The PDK used here is IHP SG13G2 with a modified .lib file: the timing, capacitance and power values were changed, while the .lef, .gds and wire RC files are unchanged. All results below are for the modified .lib, and differ from what the original PDK gives.

## config.mk

```make
export PLATFORM = ihp-sg13g2
export DESIGN_NAME = commit_trace_fifo
export DESIGN_NICKNAME = d
export VERILOG_FILES = /design/src/rtl/commit_trace_fifo.sv
export SDC_FILE = /design/constraint.sdc
export NUM_CORES = 2
export LEC_CHECK = 0
export ABC_AREA = 1
export BUFFER_PORTS_ARGS = -buffer_cell sg13g2_buf_2
export CAP_MARGIN = 20
export CORE_MARGIN = 24
export CORE_UTILIZATION = 31
export CTS_BUF_LIST = sg13g2_buf_16
export CTS_CLUSTER_SIZE = 7
export DETAILED_ROUTE_END_ITERATION = 6
export LIB_FILES = /design/modified/sg13g2_stdcell_typ_1p20V_25C.lib
export PLACE_DENSITY_LB_ADDON = 0.25
export SETUP_SLACK_MARGIN = 0.4
export SYNTH_ARGS = -nofsm -noshare
export SYNTH_HDL_FRONTEND = slang
export SYNTH_SLANG_ARGS = --single-unit
```

## constraint.sdc

```tcl
create_clock -name clock -period 2.1 [get_ports clock]
set_input_delay 0.42 -clock clock [delete_from_list [all_inputs] [get_ports clock]]
set_output_delay 0.42 -clock clock [all_outputs]
set_load 0.01 [all_outputs]
```

## src/rtl/commit_trace_fifo.sv

```systemverilog
// commit_trace_fifo: FWFT buffer of retired instructions tagged with sequence numbers, with drop accounting.
// Define COMMIT_TRACE_SKIP_X0_EN to ignore commits whose destination is x0.
module commit_trace_fifo #(
  parameter int DEPTH = 16,
  parameter int SEQ_W = 32
) (
  input  logic                     clock,
  input  logic                     reset,
  input  logic                     debug_commit,
  input  logic [63:0]              debug_pc,
  input  logic [4:0]               debug_reg_num,
  input  logic [63:0]              debug_wdata,
  input  logic                     clear,
  output logic                     trace_valid,
  input  logic                     trace_ready,
  output logic [63:0]              trace_pc,
  output logic [4:0]               trace_reg_num,
  output logic [63:0]              trace_wdata,
  output logic [SEQ_W-1:0]         trace_seq,
  output logic [$clog2(DEPTH):0]   count,
  output logic                     overflow,
  output logic [SEQ_W-1:0]         drop_cnt
);
  localparam int AW = $clog2(DEPTH);
  localparam logic [AW:0] FULL = (AW+1)'(DEPTH);
  logic [63:0]      r_pc  [DEPTH];
  logic [4:0]       r_rd  [DEPTH];
  logic [63:0]      r_wd  [DEPTH];
  logic [SEQ_W-1:0] r_sq  [DEPTH];
  logic [AW-1:0]    r_wr_ptr, r_rd_ptr;
  logic [AW:0]      r_count;
  logic [SEQ_W-1:0] r_seq, r_drop;
  logic             r_ovf;
  logic             w_elig, w_empty, w_full, w_pop, w_push, w_drop, w_wr;
`ifdef COMMIT_TRACE_SKIP_X0_EN
  assign w_elig = debug_commit && (debug_reg_num != 5'd0);
`else
  assign w_elig = debug_commit;
`endif
  assign w_empty = (r_count == '0);
  assign w_full  = (r_count == FULL);
  assign w_pop   = !w_empty && trace_ready;
  // a pop frees the head slot in the same edge, so a full FIFO still accepts
  assign w_push  = w_elig && (!w_full || w_pop);
  assign w_drop  = w_elig && w_full && !w_pop;
  assign w_wr    = w_push && !reset && !clear;
  always_ff @(posedge clock) begin
    if (w_wr) begin
      r_pc[r_wr_ptr] <= debug_pc;
      r_rd[r_wr_ptr] <= debug_reg_num;
      r_wd[r_wr_ptr] <= debug_wdata;
      r_sq[r_wr_ptr] <= r_seq;
    end
  end
  always_ff @(posedge clock) begin
    if (reset || clear) begin
      r_wr_ptr <= '0;
      r_rd_ptr <= '0;
      r_count  <= '0;
      r_seq    <= '0;
      r_drop   <= '0;
      r_ovf    <= 1'b0;
    end else begin
      if (w_push) r_wr_ptr <= r_wr_ptr + 1'b1;
      if (w_pop) r_rd_ptr <= r_rd_ptr + 1'b1;
      r_count <= (w_push && !w_pop) ? r_count + 1'b1 :
                 (!w_push && w_pop) ? r_count - 1'b1 : r_count;
      if (w_elig) r_seq <= r_seq + SEQ_W'(1);
      if (w_drop) begin
        r_drop <= (&r_drop) ? r_drop : r_drop + SEQ_W'(1);
        r_ovf  <= 1'b1;
      end
    end
  end
  assign trace_valid   = !w_empty;
  assign trace_pc      = w_empty ? '0 : r_pc[r_rd_ptr];
  assign trace_reg_num = w_empty ? '0 : r_rd[r_rd_ptr];
  assign trace_wdata   = w_empty ? '0 : r_wd[r_rd_ptr];
  assign trace_seq     = w_empty ? '0 : r_sq[r_rd_ptr];
  assign count         = r_count;
  assign overflow      = r_ovf;
  assign drop_cnt      = r_drop;
endmodule

```

## ihp-sg13g2_excerpts/config.mk

```make
# From ihp-sg13g2/config.mk (excerpt)
# A value set with ?= is a default, which the design's own settings replace.
export DONT_USE_CELLS += \
sg13g2_lgcp_1 \
sg13g2_sighold \
sg13g2_slgcp_1 \
sg13g2_dfrbp_2
export CORE_MARGIN ?= 17.5
export PLACE_DENSITY ?= 0.65
export MIN_ROUTING_LAYER    ?= Metal2
export MAX_ROUTING_LAYER    ?= Metal5
```

## ihp-sg13g2_excerpts/tech.lef

```lef
# From ihp-sg13g2/lef/sg13g2_tech.lef (excerpt)
LAYER Metal1
  TYPE ROUTING ;
  DIRECTION HORIZONTAL ;
  PITCH 0.42 ;
  WIDTH 0.16 ;
END Metal1
LAYER Metal2
  TYPE ROUTING ;
  DIRECTION VERTICAL ;
  PITCH 0.48 ;
  WIDTH 0.20 ;
END Metal2
LAYER Metal3
  TYPE ROUTING ;
  DIRECTION HORIZONTAL ;
  PITCH 0.42 ;
  WIDTH 0.20 ;
END Metal3
LAYER Metal4
  TYPE ROUTING ;
  DIRECTION VERTICAL ;
  PITCH 0.48 ;
  WIDTH 0.20 ;
END Metal4
LAYER Metal5
  TYPE ROUTING ;
  DIRECTION HORIZONTAL ;
  PITCH 0.42 ;
  WIDTH 0.20 ;
END Metal5
# From ihp-sg13g2/lef/sg13g2_stdcell.lef (excerpt)
SITE CoreSite
  CLASS CORE ;
  SIZE 0.48 BY 3.78 ;
END CoreSite
```

## ihp-sg13g2_excerpts/setRC.tcl

```tcl
# From ihp-sg13g2/setRC.tcl (excerpt)
# kohm/um and pF/um, for estimates until the routed wires are extracted.
set_layer_rc -layer Metal2 -resistance 2.53519E-03 -capacitance 1.69121E-04
set_layer_rc -layer Metal3 -resistance 1.54329E-03 -capacitance 1.82832E-04
set_layer_rc -layer Metal4 -resistance 6.31424E-04 -capacitance 1.66454E-04
set_layer_rc -layer Metal5 -resistance 6.84051E-04 -capacitance 8.57431E-05
set_wire_rc -signal -resistance 2.07259E-03 -capacitance 1.73072E-04
set_wire_rc -clock -resistance 2.48603E-03 -capacitance 1.44812E-04
```

## ihp-sg13g2_excerpts/modified/cells.lib

```liberty
/* modified .lib: these are not the original PDK's values */
/* An excerpt, not the whole library; the values are the modified ones that the flow read. Cells:
   for some kinds of gate, the type with the most total area after synthesis. Some cells of the
   worst setup path after layout are included. Delay tables are given for some arcs of that path,
   cut to the rows and columns near its slews and loads. Of an arc's conditions, only those that set
   its delay on the path are kept. Further tables are examples, with their first few index points
   only. Everything else is left out. */
/* /design/modified/sg13g2_stdcell_typ_1p20V_25C.lib (modified) */
library (sg13g2_stdcell_typ_1p20V_25C) {
  delay_model : table_lookup;
  capacitive_load_unit (1,pf);
  leakage_power_unit : "1pW";
  time_unit : "1ns";
  voltage_unit : "1V";
  nom_voltage : 1.2;
  power_lut_template (POWER_7x7ds1) {
    variable_1 : input_transition_time;
    variable_2 : total_output_net_capacitance;
  }
  lu_table_template (TIMING_DELAY_7x7ds1) {
    variable_1 : input_net_transition;
    variable_2 : total_output_net_capacitance;
  }
  power_lut_template (passive_POWER_7x1ds1) {
    variable_1 : input_transition_time;
  }
  cell (sg13g2_a21oi_1) {
    area : 9.072;
    cell_leakage_power : 112.187;
    pin (Y) {
      direction : "output";
      function : "!((A1*A2)+B1)";
      timing () {
        related_pin : "B1";
        timing_sense : negative_unate;
        timing_type : combinational;
        when : "(A1 * !A2)";
        cell_fall (TIMING_DELAY_7x7ds1) {
          index_1 ("0.0186, 0.0966");
          index_2 ("0.001, 0.0234, 0.039");
          values ( \
            "0.0193672, 0.0646872, 0.0948996", \
            "0.0383222, 0.104855, 0.137705" \
          );
        }
      }
    }
    pin (A1) {
      direction : "input";
      capacitance : 0.00289336;
      rise_capacitance : 0.00286648;
      fall_capacitance : 0.00292024;
    }
    pin (A2) {
      direction : "input";
      capacitance : 0.00292751;
      rise_capacitance : 0.00297199;
      fall_capacitance : 0.00288303;
    }
    pin (B1) {
      direction : "input";
      capacitance : 0.00276316;
      rise_capacitance : 0.00283085;
      fall_capacitance : 0.00269548;
    }
  }
  cell (sg13g2_and3_1) {
    area : 12.7008;
    cell_leakage_power : 214.127;
    pin (X) {
      direction : "output";
      function : "(A*B*C)";
      timing () {
        related_pin : "A";
        timing_sense : positive_unate;
        timing_type : combinational;
        cell_rise (TIMING_DELAY_7x7ds1) {
          index_1 ("0.0186, 0.0966, 0.174");
          index_2 ("0.001, 0.0234, 0.039");
          values ( \
            "0.0916984, 0.168818, 0.21366", \
            "0.124134, 0.201774, 0.24691", \
            "0.147746, 0.226952, 0.27211" \
          );
        }
      }
    }
    pin (A) {
      direction : "input";
      capacitance : 0.00235822;
      rise_capacitance : 0.0023516;
      fall_capacitance : 0.00236483;
    }
    pin (B) {
      direction : "input";
      capacitance : 0.0023384;
      rise_capacitance : 0.00237757;
      fall_capacitance : 0.00229923;
    }
    pin (C) {
      direction : "input";
      capacitance : 0.00234591;
      rise_capacitance : 0.00239625;
      fall_capacitance : 0.00229557;
    }
  }
  cell (sg13g2_buf_1) {
    area : 7.2576;
    cell_leakage_power : 163.269;
    pin (X) {
      direction : "output";
      function : "A";
      timing () {
        related_pin : "A";
        timing_sense : positive_unate;
        timing_type : combinational;
        cell_fall (TIMING_DELAY_7x7ds1) {
          index_1 ("0.0186, 0.0966");
          index_2 ("0.001, 0.0234");
          values ( \
            "0.0400507, 0.0819972", \
            "0.0649658, 0.108023" \
          );
        }
      }
    }
    pin (A) {
      direction : "input";
      capacitance : 0.00201442;
      rise_capacitance : 0.00204053;
      fall_capacitance : 0.0019883;
    }
  }
  cell (sg13g2_dfrbpq_1) {
    area : 48.9888;
    cell_leakage_power : 663.671;
    pin (Q) {
      direction : "output";
      function : "IQ";
    }
    pin (CLK) {
      direction : "input";
      capacitance : 0.00254811;
      rise_capacitance : 0.0027318;
      fall_capacitance : 0.00233379;
      internal_power () {
        rise_power (passive_POWER_7x1ds1) {
          index_1 ("0.0186, 0.0966, 0.174");
          values ( \
            "0.00684902, 0.00660951, 0.00662588" \
          );
        }
      }
    }
    pin (D) {
      direction : "input";
      capacitance : 0.00130605;
      rise_capacitance : 0.00129677;
      fall_capacitance : 0.00131534;
    }
    pin (RESET_B) {
      direction : "input";
      capacitance : 0.00467973;
      rise_capacitance : 0.00468886;
      fall_capacitance : 0.00467211;
    }
    ff (IQ,IQN) {
      clear : "RESET_B'";
      clocked_on : "CLK";
      next_state : "D";
    }
  }
  cell (sg13g2_dfrbpq_2) {
    area : 50.8032;
    pin (Q) {
      direction : "output";
      function : "IQ";
      timing () {
        related_pin : "CLK";
        timing_sense : non_unate;
        timing_type : rising_edge;
        cell_fall (TIMING_DELAY_7x7ds1) {
          index_1 ("0.0186, 0.0966, 0.174");
          index_2 ("0.001, 0.0468");
          values ( \
            "0.14678, 0.201669", \
            "0.179848, 0.234673", \
            "0.202125, 0.256946" \
          );
        }
      }
    }
    pin (CLK) {
      direction : "input";
      capacitance : 0.00255674;
      rise_capacitance : 0.00274074;
      fall_capacitance : 0.00234205;
    }
    pin (D) {
      direction : "input";
      capacitance : 0.00130942;
      rise_capacitance : 0.00130026;
      fall_capacitance : 0.00131858;
    }
    pin (RESET_B) {
      direction : "input";
      capacitance : 0.00472026;
      rise_capacitance : 0.00472979;
      fall_capacitance : 0.00471232;
    }
    ff (IQ,IQN) {
      clear : "RESET_B'";
      clocked_on : "CLK";
      next_state : "D";
    }
  }
  cell (sg13g2_inv_1) {
    area : 5.4432;
    cell_leakage_power : 74.3438;
    pin (Y) {
      direction : "output";
      function : "!(A)";
    }
    pin (A) {
      direction : "input";
      capacitance : 0.00309685;
      rise_capacitance : 0.00315274;
      fall_capacitance : 0.00304097;
    }
  }
  cell (sg13g2_inv_4) {
    area : 10.8864;
    pin (Y) {
      direction : "output";
      function : "!(A)";
      timing () {
        related_pin : "A";
        timing_sense : negative_unate;
        timing_type : combinational;
        cell_fall (TIMING_DELAY_7x7ds1) {
          index_1 ("0.0186, 0.0966");
          index_2 ("0.001, 0.0936");
          values ( \
            "0.0139876, 0.0620183", \
            "0.0275031, 0.101202" \
          );
        }
      }
    }
    pin (A) {
      direction : "input";
      capacitance : 0.0121188;
      rise_capacitance : 0.0123361;
      fall_capacitance : 0.0119014;
    }
  }
  cell (sg13g2_nand2_1) {
    area : 7.2576;
    cell_leakage_power : 77.1833;
    pin (Y) {
      direction : "output";
      function : "!(A*B)";
      timing () {
        related_pin : "A";
        timing_sense : negative_unate;
        timing_type : combinational;
        cell_fall (TIMING_DELAY_7x7ds1) {
          index_1 ("0.0186, 0.0966, 0.174");
          index_2 ("0.001, 0.0234");
          values ( \
            "0.0198985, 0.0819337", \
            "0.0349346, 0.109295", \
            "0.04341, 0.132791" \
          );
        }
      }
      internal_power () {
        related_pin : "B";
        rise_power (POWER_7x7ds1) {
          index_1 ("0.0186, 0.0966");
          index_2 ("0.001, 0.0234");
          values ( \
            "0.00193733, 0.00208386", \
            "0.00178582, 0.00194866" \
          );
        }
      }
    }
    pin (A) {
      direction : "input";
      capacitance : 0.00314566;
      rise_capacitance : 0.00319113;
      fall_capacitance : 0.0031002;
    }
    pin (B) {
      direction : "input";
      capacitance : 0.00324615;
      rise_capacitance : 0.00337467;
      fall_capacitance : 0.00311762;
    }
  }
  cell (sg13g2_nor2b_1) {
    area : 9.072;
    cell_leakage_power : 136.771;
    pin (Y) {
      direction : "output";
      function : "!(A+!B_N)";
    }
    pin (A) {
      direction : "input";
      capacitance : 0.00280654;
      rise_capacitance : 0.00287748;
      fall_capacitance : 0.0027356;
    }
    pin (B_N) {
      direction : "input";
      capacitance : 0.00217529;
      rise_capacitance : 0.00220428;
      fall_capacitance : 0.00214631;
    }
  }
  cell (sg13g2_nor4_2) {
    area : 21.7728;
    pin (Y) {
      direction : "output";
      function : "!(A+B+C+D)";
      timing () {
        related_pin : "A";
        timing_sense : negative_unate;
        timing_type : combinational;
        cell_rise (TIMING_DELAY_7x7ds1) {
          index_1 ("0.0186, 0.0966");
          index_2 ("0.001, 0.0468");
          values ( \
            "0.104532, 0.362947", \
            "0.12846, 0.387393" \
          );
        }
      }
    }
    pin (A) {
      direction : "input";
      capacitance : 0.00552852;
      rise_capacitance : 0.00546466;
      fall_capacitance : 0.00559238;
    }
    pin (B) {
      direction : "input";
      capacitance : 0.00548847;
      rise_capacitance : 0.00547182;
      fall_capacitance : 0.00550512;
    }
    pin (C) {
      direction : "input";
      capacitance : 0.00544518;
      rise_capacitance : 0.00547214;
      fall_capacitance : 0.00541821;
    }
    pin (D) {
      direction : "input";
      capacitance : 0.00531261;
      rise_capacitance : 0.00548993;
      fall_capacitance : 0.00513529;
    }
  }
  cell (sg13g2_o21ai_1) {
    area : 9.072;
    cell_leakage_power : 146.902;
    pin (Y) {
      direction : "output";
      function : "!((A1+A2)*B1)";
      timing () {
        related_pin : "B1";
        timing_sense : negative_unate;
        timing_type : combinational;
        when : "(!A1 * A2)";
        cell_rise (TIMING_DELAY_7x7ds1) {
          index_1 ("0.0186, 0.0966, 0.174");
          index_2 ("0.001, 0.0234, 0.039");
          values ( \
            "0.0220175, 0.0872449, 0.131167", \
            "0.0419933, 0.123695, 0.168572", \
            "0.0525103, 0.154098, 0.202651" \
          );
        }
      }
      internal_power () {
        related_pin : "B1";
        rise_power (POWER_7x7ds1) {
          index_1 ("0.0186, 0.0966, 0.174");
          index_2 ("0.001, 0.0234, 0.039");
          values ( \
            "0.00155353, 0.00202463, 0.00201764", \
            "0.00141284, 0.00180812, 0.00184387", \
            "0.00154886, 0.00167542, 0.0018005" \
          );
        }
      }
    }
    pin (A1) {
      direction : "input";
      capacitance : 0.00397843;
      rise_capacitance : 0.00408773;
      fall_capacitance : 0.00386913;
    }
    pin (A2) {
      direction : "input";
      capacitance : 0.00394191;
      rise_capacitance : 0.0041625;
      fall_capacitance : 0.00372132;
    }
    pin (B1) {
      direction : "input";
      capacitance : 0.00378736;
      rise_capacitance : 0.00389355;
      fall_capacitance : 0.00368118;
    }
  }
  cell (sg13g2_or2_1) {
    area : 9.072;
    cell_leakage_power : 188.428;
    pin (X) {
      direction : "output";
      function : "(A+B)";
      timing () {
        related_pin : "A";
        timing_sense : positive_unate;
        timing_type : combinational;
        cell_rise (TIMING_DELAY_7x7ds1) {
          index_1 ("0.0186, 0.0966");
          index_2 ("0.001, 0.0234, 0.039");
          values ( \
            "0.0597487, 0.129681, 0.17572", \
            "0.0991422, 0.16963, 0.215725" \
          );
        }
      }
    }
    pin (A) {
      direction : "input";
      capacitance : 0.00303656;
      rise_capacitance : 0.00302494;
      fall_capacitance : 0.00304817;
    }
    pin (B) {
      direction : "input";
      capacitance : 0.00282546;
      rise_capacitance : 0.00288922;
      fall_capacitance : 0.00276168;
    }
  }
  cell (sg13g2_tiehi) {
    area : 7.2576;
    cell_leakage_power : 49.3562;
    pin (L_HI) {
      direction : "output";
      function : "1";
    }
  }
  cell (sg13g2_xnor2_1) {
    area : 14.5152;
    cell_leakage_power : 299.941;
    pin (Y) {
      direction : "output";
      function : "!(A^B)";
      timing () {
        related_pin : "A";
        timing_sense : non_unate;
        timing_type : combinational;
        cell_rise (TIMING_DELAY_7x7ds1) {
          index_1 ("0.0186, 0.0966, 0.174");
          index_2 ("0.001, 0.0234");
          values ( \
            "0.0467806, 0.160317", \
            "0.0704665, 0.187981", \
            "0.0851806, 0.211876" \
          );
        }
      }
    }
    pin (A) {
      direction : "input";
      capacitance : 0.00674615;
      rise_capacitance : 0.00678598;
      fall_capacitance : 0.00670632;
    }
    pin (B) {
      direction : "input";
      capacitance : 0.00610597;
      rise_capacitance : 0.00613153;
      fall_capacitance : 0.00608041;
    }
  }
}
```

The following results are with the modified .lib, not the original.
# Word level (Yosys, flattened, before mapping)
# Memory sizes are Yosys's and may differ from the RTL's. A register that Yosys moved wholly into a read port is not among the register bits.
# Index checks and enable logic that the tools add are counted.
[word_totals]
ff_bits = 78
latch_bits = 0
mem_bits_rw = 2640
mem_bits_ro = 0
in_bits = 138
n_memories = 4
[classes]
addsub = 6
mul = 0
div_mod_pow = 0
order_cmp = 0
eq_ne = 1
shifts = 0
mux = 16
bitwise_logic = 1
n_reduce_logical = 20
[mem_list]
columns = ["memory", "words", "word_bits", "read_ports", "rd_ports_with_merged_regs", "wr", "line", "rtl"]
rows = [
  ["r_pc", 16, 64, 1, 1, 1, "26", "logic [63:0] r_pc [DEPTH];"],
  ["r_wd", 16, 64, 1, 1, 1, "28", "logic [63:0] r_wd [DEPTH];"],
  ["r_sq", 16, 32, 1, 1, 1, "29", "logic [SEQ_W-1:0] r_sq [DEPTH];"],
  ["r_rd", 16, 5, 1, 1, 1, "27", "logic [4:0] r_rd [DEPTH];"],
]
[ops]
columns = ["cell", "count"]
rows = [
  ["$mux W64", 2],
  ["$add A32 B1 Y32 const B", 2],
  ["$mux W32", 1],
  ["$mux W4", 8],
  ["$reduce_and A32 Y1", 1],
  ["$mux W5", 3],
  ["$add A4 B1 Y4 const B", 2],
  ["$logic_and A1 B1 Y1", 8],
  ["$logic_not A1 Y1", 6],
  ["$add A5 B1 Y5 const B", 1],
  ["$eq A5 B5 Y1 const B", 1],
  ["$logic_not A5 Y1", 1],
  ["$sub A5 B1 Y5 const B", 1],
  ["$logic_or A1 B1 Y1", 2],
  ["$mux W1", 2],
  ["$reduce_and A2 Y1", 1],
  ["$reduce_bool A2 Y1", 1],
  ["$not A1 Y1", 1],
]

# Depth between registers and ports, before layout
[logic_depth]
ltp_word = 9
depth_mapped = 26
ltp_nobuf = 20

# Least setup slack after synthesis
# No wires, ideal clock.
[synth_path]
path_kind = "reg-to-reg"
from = "register r_drop[1] (netlist: drop_cnt[1])"
to = "register r_drop[21] (netlist: drop_cnt[21])"
setup_time_ns = 0.100
arrival_ns = 1.696
required_ns = 2.000
setup_slack_ns = 0.305
stages_incl_launch_ff = 27
synth_period_minus_slack_ns = 1.795
cell_sequence = "dfrbpq_1 > buf_16 > nand2_2 > nor2b_2 > nand4_1 > nor2b_2 > buf_8 > nand4_1 > nor2_2 > nand4_1 > nor2b_2 > nand4_1 > nor2_2 > nand4_1 > buf_4 > nor2_2 > nand4_1 > buf_4 > nand2_2 > buf_16 > inv_8 > buf_16 > buf_16 > nand2_2 > nand2_2 > nand2_2 > inv_2"
[synth_between]
elab_chain_len = 3
elab_cells_between_ends = 4
cone_classes = "add/sub: 1; bitwise: 1; reduce/logical: 2"
[synth_lines]
columns = ["element", "line", "rtl"]
rows = [
  ["start: declaration", "32", "logic [SEQ_W-1:0] r_seq, r_drop;"],
  ["start signal: assignment", "70", "r_drop <= (&r_drop) ? r_drop : r_drop + SEQ_W'(1);"],
  ["branches (longest 3 deep; another with $add A32 B1 Y32)", "n/a", ""],
]
# Parallel ways; which one is timed is not known.
# A chain may end at the register's enable or synchronous reset.

# Final worst setup path
[layout_path]
from = "register r_count[3] (netlist: count[3])"
to = "register r_count[4] (netlist: count[4])"
[layout_between]
elab_chain_len = 8
elab_cells_between_ends = 16
cone_classes = "add/sub: 2; eq/ne: 1; mux: 2; reduce/logical: 11"
[layout_lines]
columns = ["element", "line", "rtl"]
rows = [
  ["start: declaration", "31", "logic [AW:0] r_count;"],
  ["start signal: assignment", "66", "r_count <= (w_push && !w_pop) ? r_count + 1'b1 :"],
  ["branches (longest 8 deep; another with $sub A5 B1 Y5)", "n/a", ""],
]
# Parallel ways; which one is timed is not known. The select of a mux whose other input is x is not followed.

# The excerpt's cells in the synthesized netlist
[synth_cells_by_type]
columns = ["cell", "count", "total_area_um2"]
rows = [
  ["dfrbpq_1", 2722, 133347.5],
  ["o21ai_1", 2938, 26653.5],
  ["nand2_1", 2762, 20045.5],
  ["buf_1", 1374, 9971.9],
  ["inv_1", 687, 3739.5],
  ["a21oi_1", 296, 2685.3],
  ["xnor2_1", 19, 275.8],
  ["nor2b_1", 18, 163.3],
  ["and3_1", 6, 76.2],
  ["or2_1", 1, 9.1],
  ["tiehi", 1, 7.3],
  ["types not in the excerpt (21)", 4607, 43059.2],
  ["all cells", 15431, 240034.1],
]

# Worst setup path after layout, arc by arc
# With extracted wires. A load is pins plus wire; the timer also models wire resistance, so a delay can differ from the table's value at that load.
[layout_launch]
path_kind = "reg-to-reg"
launch_clock_arrival_ns = 0.3801
[layout_path_arcs]
columns = ["cell", "arc", "edges", "wire_delay_in_ns", "in_slew_ns", "fanout", "load_cap_pF", "cell_delay_ns", "t_out_ns"]
rows = [
  ["dfrbpq_2", "CLK->Q", "rise->fall", 0.0000, 0.0196, 2, 0.0136, 0.1623, 0.5424],
  ["nor4_2", "A->Y", "fall->rise", 0.0003, 0.0299, 2, 0.0113, 0.1659, 0.7085],
  ["nand2_1", "A->Y", "rise->fall", 0.0001, 0.1421, 2, 0.0064, 0.0599, 0.7685],
  ["buf_1", "A->X", "fall->fall", 0.0001, 0.0440, 1, 0.0034, 0.0528, 0.8213],
  ["buf_1", "A->X", "fall->fall", 0.0000, 0.0165, 1, 0.0055, 0.0478, 0.8691],
  ["buf_1", "A->X", "fall->fall", 0.0001, 0.0200, 1, 0.0056, 0.0491, 0.9182],
  ["buf_1", "A->X", "fall->fall", 0.0001, 0.0203, 1, 0.0060, 0.0499, 0.9682],
  ["buf_1", "A->X", "fall->fall", 0.0001, 0.0212, 1, 0.0053, 0.0489, 1.0172],
  ["buf_1", "A->X", "fall->fall", 0.0001, 0.0198, 1, 0.0062, 0.0501, 1.0674],
  ["buf_2", "A->X", "fall->fall", 0.0001, 0.0216, 1, 0.0057, 0.0523, 1.1197],
  ["buf_1", "A->X", "fall->fall", 0.0001, 0.0169, 1, 0.0058, 0.0485, 1.1683],
  ["buf_2", "A->X", "fall->fall", 0.0001, 0.0208, 1, 0.0086, 0.0549, 1.2234],
  ["(+9 left out)", "n/a", "n/a", "n/a", "n/a", "n/a", "n/a", "n/a", "n/a"],
  ["nand2_2", "A->Y", "fall->rise", 0.0001, 0.0185, 1, 0.0222, 0.0332, 1.6890],
  ["inv_4", "A->Y", "rise->fall", 0.0009, 0.0374, 3, 0.0174, 0.0268, 1.7166],
  ["nor2_2", "B->Y", "fall->rise", 0.0002, 0.0188, 1, 0.0087, 0.0513, 1.7681],
  ["buf_8", "A->X", "rise->rise", 0.0000, 0.0536, 3, 0.0316, 0.0640, 1.8322],
  ["xnor2_1", "A->Y", "rise->rise", 0.0017, 0.0227, 2, 0.0085, 0.0862, 1.9201],
  ["nand2_1", "B->Y", "rise->fall", 0.0000, 0.0867, 2, 0.0067, 0.0547, 1.9748],
  ["o21ai_1", "B1->Y", "fall->rise", 0.0000, 0.0360, 2, 0.0085, 0.0494, 2.0242],
  ["nand4_1", "A->Y", "rise->fall", 0.0001, 0.0976, 1, 0.0110, 0.1097, 2.1340],
  ["o21ai_1", "B1->Y", "fall->rise", 0.0002, 0.1031, 1, 0.0046, 0.0562, 2.1905],
  ["nand2_1", "A->Y", "rise->fall", 0.0000, 0.0676, 2, 0.0093, 0.0552, 2.2457],
  ["o21ai_1", "A2->Y", "fall->rise", 0.0001, 0.0461, 1, 0.0038, 0.0749, 2.3207],
  ["a21oi_1", "B1->Y", "rise->fall", 0.0000, 0.0644, 1, 0.0036, 0.0372, 2.3579],
]
[layout_path_end]
arrival_ns = 2.3580
required_ns = 2.3715
setup_slack_ns = 0.0135

The following results are with the modified .lib, not the original.
==> results.md <==
- Vias in the first global route: 114700
- Critical Path Source: count[3]
- Ant diodes: 0
- Cell Area, Synth: 240000 sq um
- Clk_skew: 0.03109 ns
- First-pass GRT wire length: 869900 um
- Failing checks: fanout limit
- CORE AREA: 771600 sq um
- Critical-path top delay cell: nor4_2
- Commonest non-fill, non-tap cell in the layout: o21ai_1
- Sink Count: 2722
- Peak fanout along the critical path: 3
- Crit share post-route: 99.36%
- R2R Path Start: count[3]
- Clock-pin slew on the worst setup and hold paths: 0.02 ns
- Crit path top cell by count: buf_1
- Root Driver: buf_16
- MaxCap Viol Count: 0
- Chip Height: 927.9 um
- Total Nets Final: 20250
- Area Growth Syn to Fin: 27.37%
- Final min period: 2.086 ns
- Total gr overflow: 0
- Largest net degree at the start of global routing: 17
- Max incr delay on CP: 0.17 ns
- Worst-Skew Late Latency: 0.38 ns
- LEAKAGE: 27920 nW
- Seq/Total Area, Yosys: 55.55%
- Die area: 861100 sq um
- Clk buf depth: 4
- Mean Syn Cell Area: 15.56 sq um
- Hold slack: 0.2037 ns
- Top post-synthesis cells by area: dfrbpq_1, o21ai_1, nand2_1
- Port Buffers: 341
- Critical Path Sink Type: register
- Drt drc: 0
- CP Data Arrival Time: 2.36 ns
- Placer Congestion: 0.4701
- Unrepaired setup endpoints after global routing: yes
- Largest area contributor in the netlist: dfrbpq_1
- Worst hold path type: input pin to register
- Placed cells: 19480
- Max Freq: 479.3 MHz
- Cells after synthesis: 15430
- Via/cell ratio: 5.576
- Gr usage total: 8.549%
- Max-slew violations: 0
- Num rows: 232
- Max-fanout violation count: 4
- Layout fillers: 48150
- Via total after detailed routing: 112500
- WL per Instance: 29.62 um
- PwrDens: 331.4 nW/um^2
- Endpoints failing setup: 0
- I/O pin cnt: 342
- Initial Util: 31.11%
- Tap cells: 0
- Most frequent cells in the layout: o21ai_1, nand2_1, tiehi, dfrbpq_1, nand2b_1
- Share of post-route cells with drive strength above 1: 11.42%
- Final wirelength: 597600 um
- Inserted Clock Buffers: 458
- DRT iter0 DRCs: 4804
- Antenna viol nets, final: 0
- Final hold vios: 0
- DRT Pass-1 Iters: 5
- Top-area cell type share of the netlist area: 55.55%
- Setup crit start kind: register
- Status: complete, but fails checks
- Worst slew pin tran: 0.2695 ns
- Critical Path RT: 2.37 ns
- Fin cells: 20180
- Worst-case reg-to-reg path depth: 32
- Crit path kind: register to register
- Synth warn: 1
- Hold_sp: debug_pc[6]
- Die Wd: 927.9 um
- Synth unique cells: 32
- Count of state elements after synthesis: 2722
- Htree depth: 6
- Hold path depth: 3
- Max_slew headroom: 89.25%
- Detailed placer's ending HPWL: 448400 um
- VDD IR max: 17.98 mV
- Initial antenna violation count: 8
- CTS tree: built
area by class of cell:
| class | count | area (sq um) | share of cell area, % |
|---|---|---|---|
| Clock buffer | 517 | 23450 | 7.670 |
| Multi-Input combinational cell | 10520 | 91830 | 30.04 |
| Sequential cell | 2722 | 133400 | 43.62 |
| Timing Repair Buffer | 2983 | 33100 | 10.82 |
| Inverter | 708 | 4206 | 1.376 |
| Tie cell | 2722 | 19760 | 6.461 |
| Clock inverter | 6 | 32.66 | 0.01068 |
metrics by stage:
step	total power [W]	utilization, %	cell area, sq um	setup TNS [ns]	setup WS (ns)
global route	0.1045	39.63	305700	-19.93	-0.2332
global placement	0.05035	35.42	273300	0	0.01719
CTS	0.1007	38.84	299700	-3.929	-0.1013
detailed placement	0.05039	35.42	273300	-0.05699	-0.01874
floorplan	0.04824	-	259800	0	0.3319
finish	0.1013	39.63	305700	0	0.01353
worst paths after layout:
check | to | slack (ns)
worst max register to register | count[4] | 0.01
worst min-delay path | r_pc[11][6] | 0.20
worst max-delay path | count[4] | 0.01
worst min register to register | r_wd[11][58] | 0.23
power breakdown:
part,internal [W],switching [W]
combinational,0.00273,0.00369
sequential,0.0447,0.000426
clock,0.0332,0.0165
routing by layer:
metal | global-route usage [%] | part of all wire, % | wire length (um) | vias to the layer above
Metal5 | 0 | 0.014 | 81 | -
Metal1 | - | - | - | 59700
Metal4 | 0.02767 | 1.5 | 8766 | 17
Metal3 | 14.89 | 47 | 278500 | 1304
Metal2 | 19.65 | 52 | 310200 | 51490
critical path, delay by kind of cell (launching register included):
kind | cells | cell delay [ns]
buffers and inverters | 20 | 0.95
AND/OR/NAND/NOR | 7 | 0.53
flip-flops | 1 | 0.16
XOR/XNOR | 1 | 0.09
AO/OA/AOI/OAI | 4 | 0.22
sequential cells by signal, summed over array words and instances, names as in the netlist, 4 cells and up, named ones only:
| signal | cells |
|---|---|
| drop_cnt | 32 |
| r_seq | 32 |
| count | 5 |
| r_rd | 80 |
| r_rd_ptr | 4 |
| r_wd | 1024 |
| r_wr_ptr | 4 |
| r_pc | 1024 |
| r_sq | 512 |
kinds of logic after synthesis:
family	Yosys count	share of synthesized area, %
xor+xnor	26	0.1572
other cells	1	0.003024
flops	2722	55.55
buf+inv	2190	6.386
simple gates	7089	24.78
compound gates	3403	13.12
synth_stat cells:
cell type / count
xnor2_1: 19
nand4_1: 27
o21ai_1: 2938
buf_8: 10
nor2_1: 18
nor2b_1: 18
and3_1: 6
inv_2: 20
buf_4: 7
nor3_1: 4
nor3_2: 1
a21o_1: 165
nand2b_1: 2100
xor2_1: 7
a22oi_1: 3
nand2_2: 62
a21oi_1: 296
or2_1: 1
nand2_1: 2762
buf_1: 1374
a21oi_2: 1
inv_1: 687
nand3b_1: 2
nor4_1: 1
nor2b_2: 3
dfrbpq_1: 2722
nor2_2: 8
tiehi: 1
buf_2: 83
inv_8: 1
nand3_1: 2076
buf_16: 8
what timing repair did:
| action | CTS | global route |
|---|---|---|
| hold buffers | 3 | 0 |
| gates resized for setup | 605 | 682 |
| endpoints found under the setup margin | 2690 | 2786 |
| pin swaps | 29 | 68 |
| setup buffers | 29 | 144 |
| hold endpoints to repair | 5 | 0 |
(Power assumes the default switching activity.)
